### config.mk
export PLATFORM = ihp-sg13g2
export DESIGN_NAME = nibble_serial_subtractor_flat
export DESIGN_NICKNAME = d
export VERILOG_FILES = /design/src/rtl/nibble_serial_subtractor_if.sv /design/src/rtl/nibble_serial_subtractor.sv /design/src/flat_wrapper.sv
export SDC_FILE = /design/constraint.sdc
export NUM_CORES = 1
export LEC_CHECK = 0
export ABC_AREA = 1
export BUFFER_PORTS_ARGS = -buffer_cell sg13g2_buf_2
export CAP_MARGIN = 40
export CORE_AREA = 20 20 123 126
export DETAILED_ROUTE_END_ITERATION = 7
export DIE_AREA = 0 0 143 146
export GPL_ROUTABILITY_DRIVEN = 1
export PLACE_DENSITY = 0.89
export SLEW_MARGIN = 25
export SYNTH_ARGS = -nofsm -noshare
export SYNTH_HDL_FRONTEND = slang
export SYNTH_SLANG_ARGS = --single-unit
### constraint.sdc
create_clock -name clk -period 3.9 [get_ports clk]
set_input_delay 0.78 -clock clk [delete_from_list [all_inputs] [get_ports clk]]
set_output_delay 0.78 -clock clk [all_outputs]
set_load 0.02 [all_outputs]
### src/rtl/nibble_serial_subtractor_if.sv
// Operand/result handshake bundle for the nibble-serial subtractor.
// The master drives operands and consumes results; the slave is the subtractor.
interface nibble_serial_subtractor_if #(
    parameter int unsigned WIDTH = 16
);
    logic             in_valid;
    logic             in_ready;
    logic [WIDTH-1:0] A;
    logic [WIDTH-1:0] B;
    logic             B_in;
    logic             out_valid;
    logic             out_ready;
    logic [WIDTH-1:0] D;
    logic             B_out;
    logic             V;

    modport master (
        output in_valid, A, B, B_in, out_ready,
        input  in_ready, out_valid, D, B_out, V
    );

    modport slave (
        input  in_valid, A, B, B_in, out_ready,
        output in_ready, out_valid, D, B_out, V
    );
endinterface

### src/rtl/nibble_serial_subtractor.sv
// Multi-cycle subtractor: D = A - B - B_in, one DIGIT-bit slice per clock, LSB slice first.
// Valid/ready on both sides; one operation in flight at a time.
module nibble_serial_subtractor #(
    parameter int unsigned WIDTH = 16,
    parameter int unsigned DIGIT = 4
) (
    input  logic                        clk,
    input  logic                        rst,
    nibble_serial_subtractor_if.slave   bus
);

    localparam int unsigned NDIG = WIDTH / DIGIT;
    localparam int unsigned CntW = (NDIG > 1) ? $clog2(NDIG) : 1;
    localparam logic [CntW-1:0] LastK = CntW'(NDIG - 1);

    typedef enum logic [1:0] {
        StIdle,
        StRun,
        StDone
    } state_e;

    state_e           state_q, state_d;
    logic [WIDTH-1:0] a_q, a_d;
    logic [WIDTH-1:0] b_q, b_d;
    logic [WIDTH-1:0] work_q, work_d;
    logic [WIDTH-1:0] d_q, d_d;
    logic             carry_q, carry_d;
    logic             bout_q, bout_d;
    logic             v_q, v_d;
    logic [CntW-1:0]  k_q, k_d;

    logic [DIGIT-1:0] a_dig;
    logic [DIGIT-1:0] b_dig;
    logic [DIGIT:0]   dig_sum;

    // Subtraction as A + ~B + carry, carry seeded with ~B_in.
    always_comb begin
        a_dig   = a_q[k_q*DIGIT +: DIGIT];
        b_dig   = b_q[k_q*DIGIT +: DIGIT];
        dig_sum = {1'b0, a_dig} + {1'b0, ~b_dig} + {{DIGIT{1'b0}}, carry_q};
    end

    always_comb begin
        state_d = state_q;
        a_d     = a_q;
        b_d     = b_q;
        work_d  = work_q;
        d_d     = d_q;
        carry_d = carry_q;
        bout_d  = bout_q;
        v_d     = v_q;
        k_d     = k_q;

        unique case (state_q)
            StIdle: begin
                if (bus.in_valid) begin
                    a_d     = bus.A;
                    b_d     = bus.B;
                    carry_d = ~bus.B_in;
                    k_d     = '0;
                    state_d = StRun;
                end
            end
            StRun: begin
                work_d[k_q*DIGIT +: DIGIT] = dig_sum[DIGIT-1:0];
                carry_d = dig_sum[DIGIT];
                if (k_q == LastK) begin
                    d_d     = work_d;
                    bout_d  = ~dig_sum[DIGIT];
                    v_d     = (a_q[WIDTH-1] != b_q[WIDTH-1]) && (work_d[WIDTH-1] != a_q[WIDTH-1]);
                    k_d     = '0;
                    state_d = StDone;
                end else begin
                    k_d = k_q + 1'b1;
                end
            end
            StDone: begin
                if (bus.out_ready) begin
                    state_d = StIdle;
                end
            end
            default: state_d = StIdle;
        endcase
    end

    always_ff @(posedge clk) begin
        if (rst) begin
            state_q <= StIdle;
            a_q     <= '0;
            b_q     <= '0;
            work_q  <= '0;
            d_q     <= '0;
            carry_q <= 1'b0;
            bout_q  <= 1'b0;
            v_q     <= 1'b0;
            k_q     <= '0;
        end else begin
            state_q <= state_d;
            a_q     <= a_d;
            b_q     <= b_d;
            work_q  <= work_d;
            d_q     <= d_d;
            carry_q <= carry_d;
            bout_q  <= bout_d;
            v_q     <= v_d;
            k_q     <= k_d;
        end
    end

    always_comb begin
        bus.in_ready  = (state_q == StIdle);
        bus.out_valid = (state_q == StDone);
        bus.D         = d_q;
        bus.B_out     = bout_q;
        bus.V         = v_q;
    end

    // Held result must not move while the consumer stalls.
    a_done_stable: assert property (@(posedge clk) disable iff (rst)
        (state_q == StDone && !bus.out_ready) |=> (state_q == StDone && $stable(d_q)
                                                  && $stable(bout_q) && $stable(v_q)));

    a_hs_exclusive: assert property (@(posedge clk) !(bus.in_ready && bus.out_valid));

endmodule

### src/flat_wrapper.sv
// flat-port wrapper written by rule: the top's interface ports become plain ports
module nibble_serial_subtractor_flat 
#(
    parameter int unsigned WIDTH = 16,
    parameter int unsigned DIGIT = 4
)
  (clk, rst, bus_in_valid, bus_A, bus_B, bus_B_in, bus_out_ready, bus_in_ready, bus_out_valid, bus_D, bus_B_out, bus_V);
  nibble_serial_subtractor_if #(.WIDTH(WIDTH)) bus_i ();
  input  logic clk;
  input  logic rst;
  input wire logic [$bits(bus_i.in_valid)-1:0] bus_in_valid;
  input wire logic [$bits(bus_i.A)-1:0] bus_A;
  input wire logic [$bits(bus_i.B)-1:0] bus_B;
  input wire logic [$bits(bus_i.B_in)-1:0] bus_B_in;
  input wire logic [$bits(bus_i.out_ready)-1:0] bus_out_ready;
  output wire logic [$bits(bus_i.in_ready)-1:0] bus_in_ready;
  output wire logic [$bits(bus_i.out_valid)-1:0] bus_out_valid;
  output wire logic [$bits(bus_i.D)-1:0] bus_D;
  output wire logic [$bits(bus_i.B_out)-1:0] bus_B_out;
  output wire logic [$bits(bus_i.V)-1:0] bus_V;
  assign bus_i.in_valid = bus_in_valid;
  assign bus_i.A = bus_A;
  assign bus_i.B = bus_B;
  assign bus_i.B_in = bus_B_in;
  assign bus_i.out_ready = bus_out_ready;
  assign bus_in_ready = bus_i.in_ready;
  assign bus_out_valid = bus_i.out_valid;
  assign bus_D = bus_i.D;
  assign bus_B_out = bus_i.B_out;
  assign bus_V = bus_i.V;
  nibble_serial_subtractor #(.WIDTH(WIDTH), .DIGIT(DIGIT)) u_core (.clk(clk), .rst(rst), .bus(bus_i));
endmodule
==> metrics.yaml, run 1 <==
drt-wirelength-per-cell_um: 20.79
cts_setup_buffers: 0
grt_pass1_vias: 3011
via_count: 2963
power_leakage_nw: 232.9
min_period_ps: 1759
clkPwrFrac_pct: 30.3
final_layout_size_suffix_gt1_share_pct: 16.61
seqPwrFrac_pct: 59.2
setup_violations: 0
routabilityCongestion: 0.5139
pre_cts_ws_ps: 1919
cp.required_ps: 4110
fin_tns_setup_ps: 0
coreArea_mm2: 0.01048
ff_latch_area_mm2: 0.003331
switching_share_pct: 19.48
num_rows: 27
place_hpwl_mm: 8.934
io_pins: 57
clk_pin_slew_ps: 30
final_cells: 554
holdCritPathClass: "reg2reg"
grt_max_degree: 17
dp.cells: 525
relSlewSlack_pct: 88.43
die_w_um: 143
drtAntennaViolNets: 0
wl_metal4_um: 444
drv_fanout: 1
grt_pass1_wl_mm: 18.44
ys_seq_area_share_pct: 54.30
dr.pass1.iters: 4
end_kind: "register"
cts_resized: 0
netlist_instances: 395
wirelength_mm: 11.52
worst_setup_path_start_kind: "register"
drt-vias-per-instance: 5.348
taps: 0
syn2layout_area_growth_pct: 23.07
wl_metal3_mm: 4.772
syn_area_mm2: 0.006134
rsz0062_at_grt: "no"
fin_crit_sh_pct: 45.11
portBuffers: 56
ys_types: 23
critPathArrivalTime_ps: 1970
avgSynthCellArea_um2: 15.53
power_density_mw_per_mm2: 225.7
violations: "max-fanout violations"
skew_ps: 4.253
status: "complete, but fails checks"
nets: 581
final.fill_count: 461
drtIter0Drc: 152
p_switching_w: 0.0003318
antenna_found_initial: 0
p_int_w: 0.001372
fp.dieArea_mm2: 0.02088
die-height_um: 146
diodes: 0
cap_viol_max_count: 0
setup_ws_ps: 2141
synth_seq_cells: 68
clkSinkCount: 68
drv_slew: 0
worst_pin_slew_ps: 290.2
clock_latency_ps: 330
path_max_fanout: 8
grt_use_total_pct: 7.904
maxClockFrequency_mhz: 568.4
cts_tree: "done"
fin_util_pct: 72.01
cts_root_buf: "buf_4"
crit_type: "reg2reg"
cts_hold_buf: 0
grt_overflow: 0
wl_metal2_mm: 6.302
ir_worst_vdd_mv: 4.754
clock_path_buffers: 2
yosysWarnings: 1
combPwrFrac_pct: 10.4
drc_errors: 0
start_util_pct: 58.52
final-hold-violation-count: 0
cts_made_buffers: 17
multiInputGateArea_mm2: 0.002234
power_w: 0.001704
htreeDepth: 4
cell usage in the layout (no fill, tap or decap):
cell type	Yosys	layout
a21oi_1	77	77
o21ai_1	71	71
dfrbpq_1	68	68
tiehi	1	68
inv_1	48	60
buf_2	1	56
nand2_1	37	37
buf_1	19	32
buf_8	2	16
nand3_1	13	13
nor2_1	11	11
nand2_2	10	10
nor2b_1	10	10
nor2_2	5	5
a22oi_1	4	4
nand2b_1	4	4
inv_2	3	3
xnor2_1	3	3
nor3_1	2	2
xor2_1	2	2
inv_4	1	1
buf_4	2	1
synth_stat cells (all sizes together):
cell	instances	share of area, %
nor2	16	2.2
a21oi	77	11
dfrbpq	68	54
buf	25	4.4
nand2b	4	0.59
inv	52	4.8
nor3	2	0.30
tiehi	1	0.12
o21ai	71	11
xnor2	3	0.71
nand3	13	1.9
nor2b	10	1.5
a22oi	4	0.71
xor2	2	0.47
nand2	47	6.2
worst max-delay path, stage by stage (launching register included):
cell      delay (ps)
dfrbpq_1         300
nor2_2           120
buf_1            160
nand2_1           60
o21ai_1           70
nor3_1           130
nand2_1           90
nand2_2           60
nand2_2           50
nand2_2           50
nand2_2           80
nand2_2           60
nand2_2           60
nand3_1           70
nand2_1           60
nand2_1           40
nand3_1          110
a21oi_1           80
worst paths after layout:
check | start | endpoint | slack [ps] | cells after the start
setup / recovery | u_core.k_q[1] | u_core.bus.V | 2140 | 17
hold / removal | u_core.bus.D[13] | u_core.bus.D[13] | 290 | 2
setup reg to reg | u_core.k_q[1] | u_core.bus.V | 2140 | 17
hold reg to reg | u_core.bus.D[13] | u_core.bus.D[13] | 290 | 2
power groups by stage:
stage               Sequential (W)  Clock (W)  Combinational, W
finish                     0.00101   0.000517          0.000177
floorplan                  0.00101          0          0.000128
global route               0.00101   0.000555          0.000196
detailed placement         0.00102          0          0.000172
CTS                        0.00101   0.000524          0.000174
global placement           0.00102          0          0.000165
flip-flops by register name (all words and copies together) (netlist names):
name	cells
u_core.a_q	16
u_core.b_q	16
u_core.bus.B_out	1
u_core.bus.D	16
u_core.bus.V	1
u_core.carry_q	1
u_core.k_q	2
u_core.state_q	2
u_core.work_q	13
through the flow:
step	cell area (um^2)	hold WS, ps
3_5_place_dp	7092	280.7
5_1_grt	7550	304.0
2_1_floorplan	6621	266.1
3_3_place_gp	7092	276.3
6_report	7550	287.5
4_1_cts	7550	290.7
layout make-up:
cell class / instances / area share (%)
clock inverters: 12 / 0.8652
clock buffers: 17 / 5.191
flip-flops and latches: 68 / 44.12
repair buffers: 88 / 9.805
multi-input cells: 249 / 29.58
inverters: 52 / 3.893
tie cells: 68 / 6.537
cell families after synthesis:
kind of cell              synth area share (%)
and+or+nand+nor                          12.63
DFF                                      54.30
other                                   0.1183
AOI/OAI and AO/OA                        22.59
buffers and inverters                    9.169
xor gates and xnor gates                 1.183
metal layers:
layer	vias up	share of wire, %	track usage [%]
Metal1	1599	-	-
Metal4	0	3.9	0.08741
Metal3	73	41	11.88
Metal5	-	0	0
Metal2	1291	55	20.54
Note: power is estimated with default switching activity, not from simulation.
==> inputs of run 2 (changes only) <==
--- a/config.mk
+++ b/config.mk
@@ -8,11 +8,11 @@
 export ABC_AREA = 1
 export BUFFER_PORTS_ARGS = -buffer_cell sg13g2_buf_2
 export CAP_MARGIN = 40
-export CORE_AREA = 20 20 123 126
+export CORE_AREA = 20 20 126 129
 export DETAILED_ROUTE_END_ITERATION = 7
-export DIE_AREA = 0 0 143 146
+export DIE_AREA = 0 0 146 149
 export GPL_ROUTABILITY_DRIVEN = 1
-export PLACE_DENSITY = 0.89
+export PLACE_DENSITY = 0.85
 export SLEW_MARGIN = 25
 export SYNTH_ARGS = -nofsm -noshare
 export SYNTH_HDL_FRONTEND = slang
==> constraint.sdc (replaced) <==
create_clock -name clk -period 1.8 [get_ports clk]
set_input_delay 0.36 -clock clk [delete_from_list [all_inputs] [get_ports clk]]
set_output_delay 0.36 -clock clk [all_outputs]
set_load 0.02 [all_outputs]
==> run 2 against run 1 <==
Against the previous run: the run still ends with max-fanout violations unresolved; die area rose by 4.2%; routed wire length rose by 4.9%; clock-buffer cell count did not move; cell count rose by 0.90%; flip-flop and latch count did not move; sequential power rose by 120%; global-route usage rose by 0.055 points; critical path type unchanged; largest power group unchanged; highest routed layer unchanged.
==> metrics.yaml, run 2 (synthesis gave the netlist of run 1 again) <==
num_rows: 28  # +3.7%
drt-wirelength-per-cell_um: 21.61  # +3.9%
syn2layout_area_growth_pct: 23.78
wl_metal3_mm: 4.833  # +1.3%
switching_share_pct: 19.62  # +0.14 points
grt_overflow: 0  # unchanged
setup_violations: 0  # unchanged
cts_made_buffers: 17  # unchanged
holdCritPathClass: "in2reg"
cp.required_ps: 2010  # -2100 ps
fp.dieArea_mm2: 0.02175  # +4.2%
p_switching_w: 0.0007264  # +120%
cts_setup_buffers: 0  # unchanged
cts_root_buf: "buf_4"
relSlewSlack_pct: 89.04  # +0.61 points
clkPwrFrac_pct: 30.5  # +0.2 points
fin_tns_setup_ps: 0  # unchanged
worst_setup_path_start_kind: "register"
power_density_mw_per_mm2: 487.6  # +120%
violations: "max-fanout violations"
diodes: 0  # unchanged
drtAntennaViolNets: 0  # unchanged
grt_pass1_wl_mm: 19.32  # +4.8%
clk_pin_slew_ps: 30  # about the same
grt_use_total_pct: 7.959  # +0.055 points
drv_slew: 0  # unchanged
final-hold-violation-count: 0  # unchanged
maxClockFrequency_mhz: 621.5  # +9.3%
start_util_pct: 54.89  # -3.6 points
coreArea_mm2: 0.01118  # +6.6%
grt_max_degree: 17  # unchanged
crit_type: "reg2reg"
clkSinkCount: 68  # unchanged
cts_hold_buf: 0  # unchanged
place_hpwl_mm: 9.600  # +7.5%
via_count: 3041  # +2.6%
htreeDepth: 4  # unchanged
end_kind: "register"
dr.pass1.iters: 4  # unchanged
status: "complete, but fails checks"
wl_metal2_mm: 6.710  # +6.5%
clock_path_buffers: 2  # unchanged
final_common_cell: "a21oi_1"
grt_pass1_vias: 3071  # +2.0%
power_leakage_nw: 262.2  # +13%
drc_errors: 0  # unchanged
drv_fanout: 1  # unchanged
seqPwrFrac_pct: 59.1  # about the same
taps: 0  # unchanged
portBuffers: 56  # unchanged
p_int_w: 0.002976  # +120%
slowest_stage: "dfrbpq_2"
drtIter0Drc: 199  # +31%
path_max_fanout: 8  # unchanged
ir_worst_vdd_mv: 5.234  # +10%
die_w_um: 146  # +2.1%
cp_top_family: "simple AND/OR/NAND/NOR gates"
drt-vias-per-instance: 5.440  # +1.7%
critical-path-max-stage-delay_ps: 220  # -80 ps
die-height_um: 149  # +2.1%
clock_latency_ps: 340  # about the same
crit_top_cell: "nand2_1"
io_pins: 57  # unchanged
crit_chain: "buf_2, inv_1, nand2_1, nand2_1, nand2_1, nand2_1, nor2_2, o21ai_1, nand2_2, nand2_2, nand2_2, nand2_2, nand2_2, nand3_1, nand2_1, nand2_1, nand3_1, a21oi_1"
combPwrFrac_pct: 10.4  # about the same
min_period_ps: 1609  # -150.2 ps
final.fill_count: 567  # +23%
setup_ws_ps: 190.9  # -1950 ps
routabilityCongestion: 0.5147  # +0.16%
wl_metal4_um: 535  # +20%
antenna_found_initial: 0  # unchanged
worst-path-buf-inv: 2  # +1
cap_viol_max_count: 0  # unchanged
cts_resized: 0  # unchanged
wirelength_mm: 12.08  # +4.9%
cts_tree: "done"
critPathArrivalTime_ps: 1810  # -160 ps
final_layout_size_suffix_gt1_share_pct: 17.17  # +0.57 points
skew_ps: 5.760  # +1.507 ps
nets: 586  # +0.86%
pre_cts_ws_ps: 159.7  # -1759 ps
final_cell_mix: "a21oi_1 (77), o21ai_1 (71), tiehi (68)"
rsz0062_at_grt: "no"
worst_pin_slew_ps: 274.9  # -15.32 ps
fin_crit_sh_pct: 89.39  # +44 points
[run 2: changes by cell type in the layout (fill, tap and decap cells not counted)]
| cell | change |
|---|---|
| dfrbpq_2 | +2 |
| buf_2 | +2 |
| buf_1 | +3 |
| dfrbpq_1 | -2 |
[run 2: metal layers]
| metal | GRT usage, % | vias to the layer above | share of wire, % |
|---|---|---|---|
| Metal1 | - | 1608 | - |
| Metal2 | 21.58 | 1344 | 56 |
| Metal3 | 11.25 | 89 | 40 |
| Metal4 | 0.5226 | 0 | 4.4 |
| Metal5 | 0 | - | 0 |
[run 2: final timing paths]
kind,from,endpoint,slack [ps],cells after the start
hold reg to reg,u_core.bus.D[12],u_core.bus.D[12],290,2
setup / recovery,u_core.k_q[0],u_core.bus.V,190,18
hold / removal,rst,u_core.state_q[1],190,2
setup reg to reg,u_core.k_q[0],u_core.bus.V,190,18
[run 2: cell type report]
| type | instances | area [um^2] | share of cell area, % |
|---|---|---|---|
| clock inverters | 12 | 65.32 | 0.8602 |
| tie cells | 68 | 493.5 | 6.499 |
| clock buffers | 17 | 391.9 | 5.161 |
| repair buffers | 93 | 780.2 | 10.27 |
| flip-flops and latches | 68 | 3335 | 43.92 |
| inverters | 52 | 293.9 | 3.871 |
| multi-input cells | 249 | 2234 | 29.41 |
[run 2: power by group through the flow]
| stage | clock network [W] | registers, W | logic (W) |
|---|---|---|---|
| finish | 0.00113 | 0.00219 | 0.000385 |
| global route | 0.00120 | 0.00219 | 0.000432 |
| CTS | 0.00114 | 0.00219 | 0.000379 |
| detailed placement | 0 | 0.00221 | 0.000376 |
| global placement | 0 | 0.00220 | 0.000360 |
| floorplan | 0 | 0.00220 | 0.000277 |
[run 2: stage by stage]
step | area [um^2] | std cells | utilization [%] | total power [W] | hold slack [ps]
finish | 7593 | 559 | 67.94 | 0.003702 | 188.7
global route | 7593 | 559 | 67.94 | 0.003824 | 167.8
CTS | 7590 | 559 | 67.91 | 0.003709 | 173.2
detailed placement | 7132 | 530 | 63.81 | 0.002585 | 279.3
global placement | 7132 | 530 | 63.81 | 0.002564 | 277.1
floorplan | 6621 | 462 | - | 0.002472 | 266.1
==> inputs of run 3 (changes only) <==
--- a/config.mk
+++ b/config.mk
@@ -8,11 +8,11 @@
 export ABC_AREA = 1
 export BUFFER_PORTS_ARGS = -buffer_cell sg13g2_buf_2
 export CAP_MARGIN = 40
-export CORE_AREA = 20 20 126 129
+export CORE_AREA = 18 18 124 127
 export DETAILED_ROUTE_END_ITERATION = 7
-export DIE_AREA = 0 0 146 149
+export DIE_AREA = 0 0 142 145
 export GPL_ROUTABILITY_DRIVEN = 1
-export PLACE_DENSITY = 0.85
+export PLACE_DENSITY_LB_ADDON = 0.12
 export SLEW_MARGIN = 25
 export SYNTH_ARGS = -nofsm -noshare
 export SYNTH_HDL_FRONTEND = slang
==> run 3 against run 2 <==
Against the previous run: the flow still finishes with violations (max-fanout violations); clock-buffer cell count stayed put; sequential share of layout area is 0.058 points lower; utilization hardly changed; cell area hardly changed; clock power hardly changed; cell count is 0.18% higher; total power is 0.61% lower; global-route usage hardly changed; worst setup slack worse by 20 ps; routed wire length is 6.6% lower; non-clock buffer count is 1 higher; critical endpoint unchanged.
==> metrics.yaml, run 3 (synthesis gave the netlist of run 1 again) <==
worst-r2r-cell-count: 17  # -1
routabilityCongestion: 0.4919  # -4.4%
busiest_layer: "Metal2"
min_period_ps: 1629  # +19.55 ps
drv_fanout: 1  # unchanged
endpoint: "u_core.bus.V"
fin_crit_sh_pct: 90.48  # +1.1 points
cts_tree: "done"
skew_ps: 4.731  # -1.028 ps
final_cell_area_mm2: 0.007595  # about the same
die-height_um: 145  # -2.7%
clock_latency_ps: 340  # about the same
cts_made_buffers: 17  # unchanged
cap_viol_max_count: 0  # unchanged
final_layout_size_suffix_gt1_share_pct: 16.61  # -0.57 points
grt_pass1_vias: 3016  # -1.8%
fp.dieArea_mm2: 0.02059  # -5.4%
status: "complete, but fails checks"
fin_tns_setup_ps: 0  # unchanged
cts_resized: 0  # unchanged
drt-wirelength-per-cell_um: 20.14  # -6.8%
reg2reg_to: "u_core.bus.V"
power_density_mw_per_mm2: 484.5  # -0.64%
worst_setup_path_start_kind: "register"
crit_start: "u_core.k_q[0]"
final-hold-violation-count: 0  # unchanged
rsz0062_at_grt: "no"
relSlewSlack_pct: 89.88  # +0.84 points
final_cell_mix: "a21oi_1 (77), o21ai_1 (71), dfrbpq_1 (68), tiehi (68), inv_1 (60)"
ir_worst_vdd_mv: 7.875  # +50%
path_max_fanout: 8  # unchanged
cts_root_buf: "buf_4"
clkSinkCount: 68  # unchanged
via_count: 2914  # -4.2%
num_rows: 28  # unchanged
nets: 587  # +0.17%
violations: "max-fanout violations"
rrSetupSlack_ps: 170  # -20 ps
cts_setup_buffers: 0  # unchanged
slowest_stage: "dfrbpq_1"
drc_errors: 0  # unchanged
crit_top_cell: "nand2_2"
drt-vias-per-instance: 5.204  # -4.3%
clk_pin_slew_ps: 40  # about the same
use_metal3_pct: 12.46  # +1.2 points
antenna_found_initial: 0  # unchanged
cts_hold_buf: 0  # unchanged
coreArea_mm2: 0.01118  # unchanged
drtAntennaViolNets: 0  # unchanged
die_w_um: 142  # -2.7%
htreeDepth: 4  # unchanged
groute.layer.metal2.usage_pct: 20.32  # -1.3 points
worst_pin_slew_ps: 253.7  # -21.12 ps
maxClockFrequency_mhz: 614.0  # -1.2%
holdCritPathClass: "in2reg"
end_kind: "register"
drtIter0Drc: 191  # -4.0%
place_hpwl_mm: 9.037  # -5.9%
portBuffers: 56  # unchanged
grt_overflow: 0  # unchanged
taps: 0  # unchanged
critical-path-max-stage-delay_ps: 290  # +70 ps
power_leakage_nw: 262.1  # about the same
dr.pass1.iters: 4  # unchanged
crit_chain: "buf_1, inv_1, nand3_1, nand2_1, nor2_2, nor2_2, o21ai_1, nand2_2, nand2_2, nand2_2, nand2_2, nand2_2, nand3_1, nand2_1, nand2_1, nand3_1, a21oi_1"
power_w: 0.003680  # -0.61%
wirelength_mm: 11.28  # -6.6%
gr-usage-metal4_pct: 0  # -0.52 points
io_pins: 57  # unchanged
drv_slew: 0  # unchanged
dpl-instance-area_mm2: 0.007138  # about the same
grt_max_degree: 17  # unchanged
final_common_cell: "a21oi_1"
critPathArrivalTime_ps: 1850  # +40 ps
diodes: 0  # unchanged
start_util_pct: 54.89  # unchanged
grt_use_total_pct: 8.001  # +0.041 points
r2r_start: "u_core.k_q[0]"
setup_violations: 0  # unchanged
fin_util_pct: 67.95  # about the same
clock_path_buffers: 2  # unchanged
cp.required_ps: 2020  # about the same
syn2layout_area_growth_pct: 23.81  # about the same
grt_pass1_wl_mm: 18.48  # -4.3%
crit_type: "reg2reg"
final.fill_count: 565  # -0.35%
## run 3: worst max-delay path: cells and delay by family (launching register included)
family / cells / cell delay [ps]
and+or+nand+nor: 13 / 800
DFF: 1 / 290
AOI/OAI and AO/OA: 2 / 240
buffers and inverters: 2 / 180
## run 3: where the power goes
group	switching, W	internal (W)
logic	0.000242	0.000130
clock network	0.000428	0.000690
registers	0.0000342	0.00215
total	0.000705	0.00297
## run 3: layout make-up
type                       instances  area (um^2)  area share, %
tie                               68        493.5          6.498
inverter                          52        293.9          3.870
timing repair buffer              94        785.6          10.34
clock buffer                      17        391.9          5.160
multi-input combinational        249         2234          29.41
clock inverter                    12        65.32         0.8600
sequential                        68         3331          43.86
## run 3: worst min path at each step
stage                              endpoint  cells past startpoint        startpoint
after global routing      u_core.state_q[0]                      2               rst
after CTS                 u_core.state_q[0]                      2               rst
after detailed placement   u_core.bus.D[13]                      2  u_core.bus.D[13]
after floorplan              u_core.b_q[12]                      2    u_core.b_q[12]
final                     u_core.state_q[0]                      2               rst
after global placement     u_core.bus.D[12]                      2  u_core.bus.D[12]
## run 3: through the flow
stage	setup WS, ps	hold slack [ps]	std cells
after floorplan	458.3	266.1	462
after global placement	249.0	276.9	531
after detailed placement	178.9	279.9	531
after CTS	164.6	174.2	560
after global routing	13.00	156.8	560
final	171.4	183.1	560
## run 3: metal layers
layer / routed length (um) / vias up
Metal5: 0 / -
Metal4: 179 / 0
Metal3: 4937 / 50
Metal2: 6163 / 1253
Metal1: - / 1611
